**src/rtl/traffic_pkg.sv**
```systemverilog
// Shared types and helpers for the traffic-light phase timer: phase encoding,
// lamp codes, phase order and per-phase load values.
package traffic_pkg;

  typedef enum logic [2:0] {
    NS_GREEN  = 3'd0,
    NS_YELLOW = 3'd1,
    RED_A     = 3'd2,
    EW_GREEN  = 3'd3,
    EW_YELLOW = 3'd4,
    RED_B     = 3'd5
  } phase_t;

  localparam logic [2:0] LAMP_R = 3'b100;
  localparam logic [2:0] LAMP_Y = 3'b010;
  localparam logic [2:0] LAMP_G = 3'b001;

  function automatic phase_t next_phase(input phase_t p);
    case (p)
      NS_GREEN:  next_phase = NS_YELLOW;
      NS_YELLOW: next_phase = RED_A;
      RED_A:     next_phase = EW_GREEN;
      EW_GREEN:  next_phase = EW_YELLOW;
      EW_YELLOW: next_phase = RED_B;
      default:   next_phase = NS_GREEN;
    endcase
  endfunction

  function automatic int unsigned load_value(input phase_t p, input int unsigned t_green,
                                             input int unsigned t_yellow,
                                             input int unsigned t_red);
    case (p)
      NS_GREEN, EW_GREEN:   load_value = t_green;
      NS_YELLOW, EW_YELLOW: load_value = t_yellow;
      default:              load_value = t_red;
    endcase
  endfunction

  // Only the direction owning the phase may be non-red.
  function automatic logic [2:0] ns_lamp(input phase_t p);
    case (p)
      NS_GREEN:  ns_lamp = LAMP_G;
      NS_YELLOW: ns_lamp = LAMP_Y;
      default:   ns_lamp = LAMP_R;
    endcase
  endfunction

  function automatic logic [2:0] ew_lamp(input phase_t p);
    case (p)
      EW_GREEN:  ew_lamp = LAMP_G;
      EW_YELLOW: ew_lamp = LAMP_Y;
      default:   ew_lamp = LAMP_R;
    endcase
  endfunction

endpackage

```
**src/rtl/down_counter.sv**
```systemverilog
// Loadable down counter with synchronous clear, decrement enable and zero flag.
// Decrement saturates at zero.
module down_counter #(
  parameter int              WIDTH     = 4,
  parameter logic [WIDTH-1:0] RESET_VAL = '0
) (
  input  logic             clk,
  input  logic             srst,
  input  logic             load,
  input  logic [WIDTH-1:0] load_val,
  input  logic             dec,
  output logic [WIDTH-1:0] q,
  output logic             zero
);

  logic [WIDTH-1:0] q_reg;

  always_ff @(posedge clk) begin
    if (srst) begin
      q_reg <= RESET_VAL;
    end else if (load) begin
      q_reg <= load_val;
    end else if (dec && (q_reg != '0)) begin
      q_reg <= q_reg - WIDTH'(1);
    end
  end

  assign q    = q_reg;
  assign zero = (q_reg == '0);

endmodule

```
**src/rtl/phase_down_timer.sv**
```systemverilog
// Traffic-light phase sequencer with per-phase down timer and registered lamp decode.
// Optional pedestrian green-shortening is built only when PED_REQ_EN is defined.
module phase_down_timer
  import traffic_pkg::*;
#(
  parameter int WIDTH    = 4,
  parameter int T_GREEN  = 9,
  parameter int T_YELLOW = 2,
  parameter int T_RED    = 1
) (
  input  logic             Clk,
  input  logic             Clear,
  input  logic             Count,
  input  logic             PedReq,
  output logic [0:WIDTH-1] Q,
  output logic [2:0]       NS,
  output logic [2:0]       EW,
  output logic             PhaseDone
);

  localparam logic [WIDTH-1:0] GREEN_VAL = WIDTH'(T_GREEN);

  phase_t           phase_reg, phase_next;
  logic [2:0]       ns_reg, ns_next, ew_reg, ew_next;
  logic             done_reg, done_next;
  logic             cnt_load, cnt_dec, cnt_zero;
  logic [WIDTH-1:0] cnt_load_val, cnt_q;
  logic             phase_valid, shorten;

  assign phase_valid = phase_reg inside {NS_GREEN, NS_YELLOW, RED_A, EW_GREEN, EW_YELLOW, RED_B};

`ifdef PED_REQ_EN
  logic ped_reg, ped_next, entering_red;

  assign entering_red = (phase_next != phase_reg) && ((phase_next == RED_A) || (phase_next == RED_B));
  // A request arriving on the very edge that enters all-red is kept for the next green.
  assign ped_next     = entering_red ? PedReq : (ped_reg | PedReq);
  assign shorten      = ped_reg && ((phase_reg == NS_GREEN) || (phase_reg == EW_GREEN))
                        && (cnt_q > WIDTH'(1));

  always_ff @(posedge Clk) begin
    if (Clear) ped_reg <= 1'b0;
    else       ped_reg <= ped_next;
  end
`else
  logic unused_ped_req;
  assign unused_ped_req = PedReq;
  assign shorten        = 1'b0;
`endif

  down_counter #(
    .WIDTH    (WIDTH),
    .RESET_VAL(GREEN_VAL)
  ) u_counter (
    .clk     (Clk),
    .srst    (Clear),
    .load    (cnt_load),
    .load_val(cnt_load_val),
    .dec     (cnt_dec),
    .q       (cnt_q),
    .zero    (cnt_zero)
  );

  always_ff @(posedge Clk) begin
    if (Clear) begin
      phase_reg <= NS_GREEN;
      ns_reg    <= LAMP_G;
      ew_reg    <= LAMP_R;
      done_reg  <= 1'b0;
    end else begin
      phase_reg <= phase_next;
      ns_reg    <= ns_next;
      ew_reg    <= ew_next;
      done_reg  <= done_next;
    end
  end

  always_comb begin
    phase_next   = phase_reg;
    done_next    = 1'b0;
    cnt_load     = 1'b0;
    cnt_dec      = 1'b0;
    cnt_load_val = '0;
    if (!phase_valid) begin
      phase_next   = NS_GREEN;
      cnt_load     = 1'b1;
      cnt_load_val = GREEN_VAL;
    end else if (Count) begin
      if (cnt_zero) begin
        phase_next   = next_phase(phase_reg);
        cnt_load     = 1'b1;
        cnt_load_val = WIDTH'(load_value(phase_next, T_GREEN, T_YELLOW, T_RED));
        done_next    = 1'b1;
      end else if (shorten) begin
        cnt_load     = 1'b1;
        cnt_load_val = WIDTH'(1);
      end else begin
        cnt_dec = 1'b1;
      end
    end
    ns_next = ns_lamp(phase_next);
    ew_next = ew_lamp(phase_next);
  end

  assign Q         = cnt_q;
  assign NS        = ns_reg;
  assign EW        = ew_reg;
  assign PhaseDone = done_reg;

endmodule

```
**config.mk**
```make
export PLATFORM = asap7
export DESIGN_NAME = phase_down_timer
export DESIGN_NICKNAME = d
export VERILOG_FILES = /design/src/rtl/traffic_pkg.sv /design/src/rtl/down_counter.sv /design/src/rtl/phase_down_timer.sv
export SDC_FILE = /design/constraint.sdc
export NUM_CORES = 1
export LEC_CHECK = 0
export BUFFER_PORTS_ARGS = -buffer_cell BUFx4_ASAP7_75t_R
export CORE_MARGIN = 2
export CORE_UTILIZATION = 35
export CORNER = WC
export DETAILED_ROUTE_END_ITERATION = 10
export PLACE_DENSITY = 0.62
export SLEW_MARGIN = 20
export SYNTH_ARGS = -nofsm -noshare
export SYNTH_HDL_FRONTEND = slang
export SYNTH_SLANG_ARGS = --single-unit
```
**constraint.sdc**
```tcl
# times in ps, capacitances in fF
create_clock -name Clk -period 340 [get_ports Clk]
set_input_delay 17 -clock Clk [delete_from_list [all_inputs] [get_ports Clk]]
set_output_delay 17 -clock Clk [all_outputs]
set_load 1 [all_outputs]
```
==> results.cfg, run 1 <==
[run_status]
outcome = finished clean

[sta]
period_share_pct = 96.66
drv_slew = 0
hold_violations = 0
max_freq_mhz = 3043
skew_ps = 4.721
fin_setup_tns_ps = 0
setup-violations-final = 0
rsz0062_at_grt = false
finalWorstSetupSlack_ps = 11.35
slew_headroom_pct = 72.49
worst_slew_pin_slew_ps = 88.02
post-route-min-period_ps = 328.7
hold_ws_ps = 20.25

[power_and_ir_drop]
internal-power_mw = 0.05362
clockPowerShare_pct = 25.9
comb_power_share_pct = 16.5
total_power_mw = 0.07124
power_density_nw_per_um2 = 5534
power.leakage_nw = 171.6
sequentialPowerShare_pct = 57.6
ir_drop_mv = 2.340
power_switching_mw = 0.01745
switching_share_pct = 24.50

[clock_tree]
numClockSinks = 14
cts_made_buffers = 3
cts_resized = 0
cts.clk_slew.worst_paths_ps = 38
cts_root_buf = BUFx2
insertion_delay_ps = 61
cts_tree = built
clockBufferDepth = 2
htreeDepth = 1

[logic_synthesis]
synth_comb_area_leader = simple AND/OR/NAND/NOR gates
yosysTopAreaCellShare_pct = 41.79
synth_most_common_cell = INVx1
synth_top_area_cell = DFFHQNx1
synthesis.instances = 76
yosys.area_share.simple_pct = 28.81
synthAdderAreaFrac_pct = 0
synth_xor_area_share_pct = 6.716
ys_seq_area_share_pct = 41.79
synth_warnings = 1
syn_area_um2 = 9.769
ys_async_sr_fraction_pct = 0
synth_nets = 80
synth.avg_cell_area_um2 = 0.1285
synth_compound_area_share_pct = 14.03
synth_top_flop_cell = DFFHQNx1
synth_cell_types = 22
synth_seq_cells = 14
synth_common_cells = INVx1, DFFHQNx1, AND3x1
synth_area_leaders = DFFHQNx1, INVx1, AND3x1, XNOR2x2, OA211x2

[drt]
postRouteWirelength_um = 161
drc = 0
vias = 681
firstDrtPassIters = 3
avgViaCountPerCell = 5.007
wl_per_cell_um = 1.184
drt_iter0_markers = 34
drtAntennaViolNets = 0

[setup_path]
cp-start-kind = flip-flop
arrival_ps = 371
critPathMaxFanout = 8
max_stage_delay_ps = 101
criticalPathCategory = reg -> reg
crit_chain = AND5x2, AO21x2, XNOR2x1, OA21x2
slowest_stage = DFFHQNx1
cp-end-kind = flip-flop
cp.required_ps = 382

[global_routing]
grt_start_max_net_pins = 10
grtUsageTotal_pct = 2.355
overflow = 0
grt_pass1_vias = 624
grt_first_pass_wirelength_um = 259

[final_layout]
num_antenna_cells = 0
area_growth_pct = 31.79
finalNetCount = 106
final_layout_size_suffix_gt1_share_pct = 43.00
largest_reg_flops = 4

[worst_hold_path]
min_path_type = in -> reg

[floorplan]
io_pins = 15
die_y_um = 9.283
dieArea_um2 = 86.17
rows = 18
die_w_um = 9.283
initial_utilization_pct = 38.78
coreArea_um2 = 25.19

[placed_design]
io_buffers = 13
routabilityCongestion = 0.4700
dp_hpwl_um = 131.1
post-place-ws_ps = 9.750

[run]
cap_violations = 0
what timing repair did:
action | 4_1_cts | 5_1_grt
setup buffers | 0 | 2
endpoints found under the setup margin | 0 | 1
hold buffers | 1 | 1
hold endpoints to repair | 1 | 1
power groups by stage:
stage	registers (mW)	logic [mW]	clock network, mW
after global routing	0.0410	0.0124	0.0202
after floorplan	0.0429	0.00706	0
after CTS	0.0410	0.0112	0.0188
after detailed placement	0.0426	0.0111	0
final	0.0410	0.0118	0.0184
after global placement	0.0426	0.0111	0
final cells by class:
class | count | area (µm²)
Clock buffer | 3 | 0.2187
Fill cell | 133 | 12.32
Inverter | 16 | 0.6998
Multi-Input combinational cell | 45 | 4.841
Sequential cell | 14 | 4.082
Tap cell | 36 | 1.050
Timing Repair Buffer | 22 | 1.983
cell families (layout without fill, tap and decap cells):
group                  after synthesis  count (layout)
AO/OA/AOI/OAI                       13              13
XOR/XNOR                             4               4
buffers and inverters               17              41
flip-flops                          14              14
AND/OR/NAND/NOR                     28              28
cells in the final DEF (no fill, tap or decap), drive strengths merged:
cell type and count:
BUF 25, INV 16, DFFHQN 14, AND3 7, AND2 4, NOR2 4
OA211 4, NAND2 4, XNOR2 4, AO21 4, OA21 3, OR3 2
OAI21 2, AND5 2, AND4 2, NAND3 1, OR2 1, OR4 1
metal layers:
| layer | track usage (%) | routed length, µm |
|---|---|---|
| M7 | 0 | 0 |
| M6 | 0 | 0 |
| M5 | 1.932 | 11 |
| M4 | 0.5587 | 7 |
| M3 | 4.512 | 75 |
| M2 | 4.534 | 65 |
path summary, 6_finish.rpt:
path | cells past startpoint | slack [ps] | to | from
hold reg to reg | 2 | 130 | EW[0] | phase_reg[1]
setup reg to reg | 4 | 11 | NS[0] | u_counter.q[0]
setup / recovery | 4 | 11 | NS[0] | u_counter.q[0]
hold / removal | 3 | 20 | u_counter.q[2] | Count
through the flow:
stage	area [µm²]	utilization [%]	cells
floorplan	9.769	-	76
global placement	12.36	49.07	129
detailed placement	12.36	49.07	129
CTS	12.66	50.23	133
global route	12.87	51.10	136
finish	12.87	51.10	136
critical path: cells and delay by family (launching register included):
family                    cells  cell delay [ps]
DFF                           1              101
AOI/OAI and AO/OA             2               88
xor gates and xnor gates      1               38
and+or+nand+nor               1               81
Power figures use the tool's default switching activity.
==> run 2, diff against run 1 <==
--- a/config.mk
+++ b/config.mk
@@ -7,2 +7,3 @@
 export LEC_CHECK = 0
+export ABC_AREA = 1
 export BUFFER_PORTS_ARGS = -buffer_cell BUFx4_ASAP7_75t_R
--- a/constraint.sdc
+++ b/constraint.sdc
@@ -4,2 +4,2 @@
 set_output_delay 17 -clock Clk [all_outputs]
-set_load 1 [all_outputs]
+set_load 5 [all_outputs]
==> run 2 against run 1 <==
  * The flow now finishes with violations (negative setup slack)
  * Register-to-register slack worse by 12 ps
  * Die area increased by 8.8%
  * Count of clock-buffer cells in the layout is 1 higher
  * Sequential share of layout area shrank 4.2 points
  * Total power is 18% higher
  * Via count grew 11%
  * Sequential power rose by 3%
  * Non-clock buffer count increased by 5
  * Cell area grew 15%
  * Fmax decreased by 3.4%
  * Critical endpoint is now EW[1]
==> results.cfg, run 2 <==
[global_routing]
grt_first_pass_wirelength_um = 319
grt_start_max_net_pins = 9
grt_pass1_vias = 742
overflow = 0
grtUsageTotal_pct = 2.744

[sta]
setup-violations-final = 1
fin_setup_tns_ps = -0.2887
skew_ps = 4.374
period_share_pct = 100.1
slew_headroom_pct = 70.23
finalWorstSetupSlack_ps = -0.2887
rsz0062_at_grt = true
worst_slew_pin_slew_ps = 95.25
hold_ws_ps = 3.658
max_freq_mhz = 2939
post-route-min-period_ps = 340.3
hold_violations = 0
drv_slew = 0

[clock_tree]
numClockSinks = 14
cts.clk_slew.worst_paths_ps = 42
htreeDepth = 1
cts_tree = built
cts_made_buffers = 3
insertion_delay_ps = 63
cts_root_buf = BUFx2
clockBufferDepth = 2

[logic_synthesis]
synth_top_area_cell = DFFHQNx1
ys_async_sr_fraction_pct = 0
synth_nets = 93
synthesis.instances = 89
synth_top_flop_cell = DFFHQNx1
synth_cell_types = 27
syn_area_um2 = 11.30
ys_seq_area_share_pct = 36.13
yosysTopAreaCellShare_pct = 36.13
synth_warnings = 1
synth_common_cells = INVx1, DFFHQNx1, NOR2x1
synth.avg_cell_area_um2 = 0.1270
synth_seq_cells = 14
synth_most_common_cell = INVx1
synth_area_leaders = DFFHQNx1, NOR2x1, INVx1, NOR2x2, AO21x1

[setup_path]
cp-start-kind = flip-flop
reg2reg_from = u_counter.q[1]
criticalPathCategory = reg -> reg
reg2reg_depth = 6
cp.required_ps = 386
regToRegSetupSlack_ps = -0.3
critPathMaxFanout = 6
arrival_ps = 386
cp-end-kind = flip-flop
r2r_end = EW[1]

[power_and_ir_drop]
ir_drop_mv = 2.673
power.leakage_nw = 202.9
total_power_mw = 0.08429
power_density_nw_per_um2 = 5674

[final_layout]
multiInputGateArea_um2 = 5.992
finalNetCount = 122
final.fill_count = 164
num_antenna_cells = 0
seqCellArea_um2 = 4.082
final_cell_mix = INVx1, BUFx2, DFFHQNx1
largest_reg_flops = 4
area_growth_pct = 31.48
final_util_pct = 48.99
final_layout_size_suffix_gt1_share_pct = 45.30

[run]
cap_violations = 0

[drt]
avgViaCountPerCell = 4.803
wl_per_cell_um = 1.197
firstDrtPassIters = 2
drtAntennaViolNets = 0
vias = 754
postRouteWirelength_um = 188
drc = 0
drt_iter0_markers = 13

[worst_hold_path]
hold_path_depth = 3
min_path_type = in -> reg
hold_end = phase_reg[2]
min-delay-start = Clear

[floorplan]
rows = 20
io_pins = 15
die_y_um = 9.681
dieArea_um2 = 93.72
initial_utilization_pct = 37.26
die_w_um = 9.681
coreArea_um2 = 30.33

[run_status]
violations = negative setup slack
outcome = finished with violations

[placed_design]
routabilityCongestion = 0.4706
io_buffers = 13
post-place-ws_ps = -1.157
dp_hpwl_um = 162.7
==> run 2: timing repair <==
action / 4_1_cts / 5_1_grt
hold buffers: 1 / 0
resized for setup: 0 / 1
setup endpoints to repair: 2 / 7
endpoints found under the hold margin: 3 / 0
pin swaps: 3 / 1
setup buffers: 1 / 1
==> run 2: final cells by class <==
cell class	instances	area share, %
Tap cell	40	7.851
Inverter	19	6.183
Sequential cell	14	27.48
Timing Repair Buffer	27	15.90
Clock buffer	4	2.257
Multi-Input combinational cell	53	40.33
==> run 2: power by group <==
| group | leakage, nW | switching [mW] | internal [mW] |
|---|---|---|---|
| clock | 4.71 | 0.0130 | 0.0112 |
| sequential | 38.8 | 0.00190 | 0.0402 |
| combinational | 159 | 0.00969 | 0.00804 |
| total | 203 | 0.0246 | 0.0595 |
==> run 2: worst max-delay path, cell delays in order (launching register included) <==
cell	delay, ps
DFFHQNx1	119
NAND3x2	50
NOR2x2	37
OAI21x1	32
NAND2x2	24
NOR2x1	25
AND2x2	34
==> run 2: kinds of logic (layout without fill, tap and decap cells) <==
logic type	after synthesis	in the layout	synth area share, %
XOR/XNOR	2	2	2.839
AND/OR/NAND/NOR	30	30	30.45
flip-flops	14	14	36.13
buffers and inverters	22	50	10.84
AO/OA/AOI/OAI	21	21	19.74
==> run 2: metrics by stage <==
| step | cell area [µm²] | instances |
|---|---|---|
| 6_report | 14.86 | 157 |
| 5_1_grt | 14.86 | 157 |
| 3_3_place_gp | 14.29 | 150 |
| 3_5_place_dp | 14.29 | 150 |
| 4_1_cts | 14.77 | 156 |
| 2_1_floorplan | 11.30 | 89 |
==> run 2: layer usage <==
layer  global-route usage, %  wire [µm]  part of all wire, %
M7                         0          0                    0
M2                     5.269         75                   40
M5                     1.395          8                  4.3
M3                     5.479         93                   49
M6                         0          0                    0
M4                     1.243         12                  6.4
==> run 2: how the worst max path moves through the flow <==
stage / startpoint / endpoint / slack, ps / cells after the start
after floorplan: u_counter.q[0] / NS[0] / 0.9 / 7
after global placement: u_counter.q[0] / NS[0] / 2 / 7
after detailed placement: u_counter.q[2] / EW[1] / -1 / 6
after CTS: u_counter.q[1] / EW[1] / -3 / 6
after global routing: u_counter.q[1] / NS[0] / -15 / 7
final: u_counter.q[1] / EW[1] / -0.3 / 6
==> run 3, diff against run 2 <==
Settings changed: MAX_ROUTING_LAYER from default to M5.
==> run 3 against run 2 <==
  * The flow still finishes with violations (negative setup slack)
  * Sequential power is essentially flat
  * Via count is 0.93% lower
  * Cell count stayed put
  * Largest cell class unchanged
  * Total power decreased by 0.28%
  * Combinational power about the same
==> results.cfg, run 3 (synthesis gave the netlist of run 2 again) <==
[setup_path]
cp-start-kind = flip-flop
reg2reg_from = u_counter.q[1]
critPathMaxFanout = 5
arrival_ps = 389
cp.required_ps = 385
slowest_stage = DFFHQNx1
r2r_end = EW[1]
max_stage_delay_ps = 119
regToRegSetupSlack_ps = -5
reg2reg_depth = 6
criticalPathCategory = reg -> reg
cp-end-kind = flip-flop
crit_chain = NAND3x2, NOR2x2, OAI21x1, NAND2x2, NOR2x1, AND2x2

[floorplan]
rows = 20
coreArea_um2 = 30.33
initial_utilization_pct = 37.26
die_y_um = 9.681
io_pins = 15
dieArea_um2 = 93.72
die_w_um = 9.681

[drt]
wl_m2_um = 74
drc = 0
avgViaCountPerCell = 4.758
top_layer = M5
postRouteWirelength_um = 187
drt_iter0_markers = 7
route.m4.wl_um = 9
wl_m3_um = 88
wl_per_cell_um = 1.191
firstDrtPassIters = 2
vias = 747
drtAntennaViolNets = 0

[placed_design]
dpl.cell_count = 150
dp_hpwl_um = 157.2
post-place-ws_ps = 0.3126
io_buffers = 13
routabilityCongestion = 0.5081
place_area_um2 = 14.29

[power_and_ir_drop]
switching_share_pct = 28.85
clockPowerShare_pct = 28.3
ir_drop_mv = 2.970
sequentialPowerShare_pct = 50.2
power_switching_mw = 0.02425
power.leakage_nw = 203.5
comb_power_share_pct = 21.6
internal-power_mw = 0.05960
power_density_nw_per_um2 = 5635
total_power_mw = 0.08405

[clock_tree]
cts_made_buffers = 3
cts_tree = built
cts_root_buf = BUFx2
clockBufferDepth = 2
numClockSinks = 14
cts.clk_slew.worst_paths_ps = 41
htreeDepth = 1
insertion_delay_ps = 64

[sta]
rsz0062_at_grt = true
max_freq_mhz = 2901
post-route-min-period_ps = 344.7
drv_slew = 0
skew_ps = 5.181
setup-violations-final = 3
finalWorstSetupSlack_ps = -4.725
period_share_pct = 101.4
slew_headroom_pct = 70.04
hold_violations = 0
worst_slew_pin_slew_ps = 95.86

[final_layout]
final_util_pct = 49.18
num_antenna_cells = 0
final_cell_mix = INVx1, BUFx2, DFFHQNx1
finalNetCount = 122
area_growth_pct = 31.99
largest_reg_flops = 4
stdcell_count = 157
stdcell_area_um2 = 14.92
final_layout_size_suffix_gt1_share_pct = 46.15

[global_routing]
grt_pass1_vias = 722
grtUsageTotal_pct = 3.555
grt_first_pass_wirelength_um = 307
overflow = 0
grt_start_max_net_pins = 9

[run_status]
outcome = finished with violations
violations = negative setup slack

[worst_hold_path]
hold_end = phase_reg[1]
min_path_type = in -> reg
min-delay-start = Clear
hold_path_depth = 3

[run]
cap_violations = 0
## run 3: cell types whose count changed in the layout (fill, tap and decap cells not counted)
cell / before / now
NAND2x1: 6 / 5
NAND2x2: 3 / 4
## run 3: power groups by stage
stage                     combinational [mW]  clock [mW]  sequential [mW]
after floorplan                       0.0132           0           0.0438
after global placement                0.0176           0           0.0437
after detailed placement              0.0178           0           0.0438
after CTS                             0.0180      0.0245           0.0422
after global routing                  0.0189      0.0256           0.0423
final                                 0.0181      0.0238           0.0422
## run 3: metrics by stage
step	TNS, ps	hold WS [ps]
finish	-9.194	4.867
floorplan	0	45.65
global placement	0	57.50
detailed placement	0	57.58
CTS	-8.222	2.614
global route	-76.81	2.600
## run 3: repair_timing
item | 4_1_cts | 5_1_grt
setup endpoints to repair | 2 | 9
gates resized for setup | 0 | 2
hold buffers | 1 | 0
pin swaps | 4 | 2
endpoints found under the hold margin | 3 | 0
setup buffers | 0 | 2
## run 3: layer usage
metal	up-vias	track usage (%)
M1	327	-
M2	376	5.107
M3	31	5.244
M4	13	1.288
M5	0	1.799
M6	0	-
M7	-	-
## run 3: how the worst max path moves through the flow
| stage | start | end | cells after the start |
|---|---|---|---|
| floorplan | u_counter.q[0] | NS[0] | 7 |
| global placement | u_counter.q[0] | NS[0] | 7 |
| detailed placement | u_counter.q[0] | NS[0] | 7 |
| CTS | u_counter.q[1] | NS[0] | 7 |
| global route | u_counter.q[1] | NS[0] | 7 |
| finish | u_counter.q[1] | EW[1] | 6 |
## run 3: critical path: cells and delay by family, from the launching register on
kind / cells / cell delay [ps]
AOI/OAI and AO/OA: 1 / 33
DFF: 1 / 119
and+or+nand+nor: 5 / 172
## run 3: cell type report
class | count | area [µm²]
well taps | 40 | 1.166
multi-input cells | 53 | 6.051
inverters | 19 | 0.9185
flip-flops and latches | 14 | 4.082
repair buffers | 27 | 2.362
fillers | 171 | 15.41
clock buffers | 4 | 0.3353
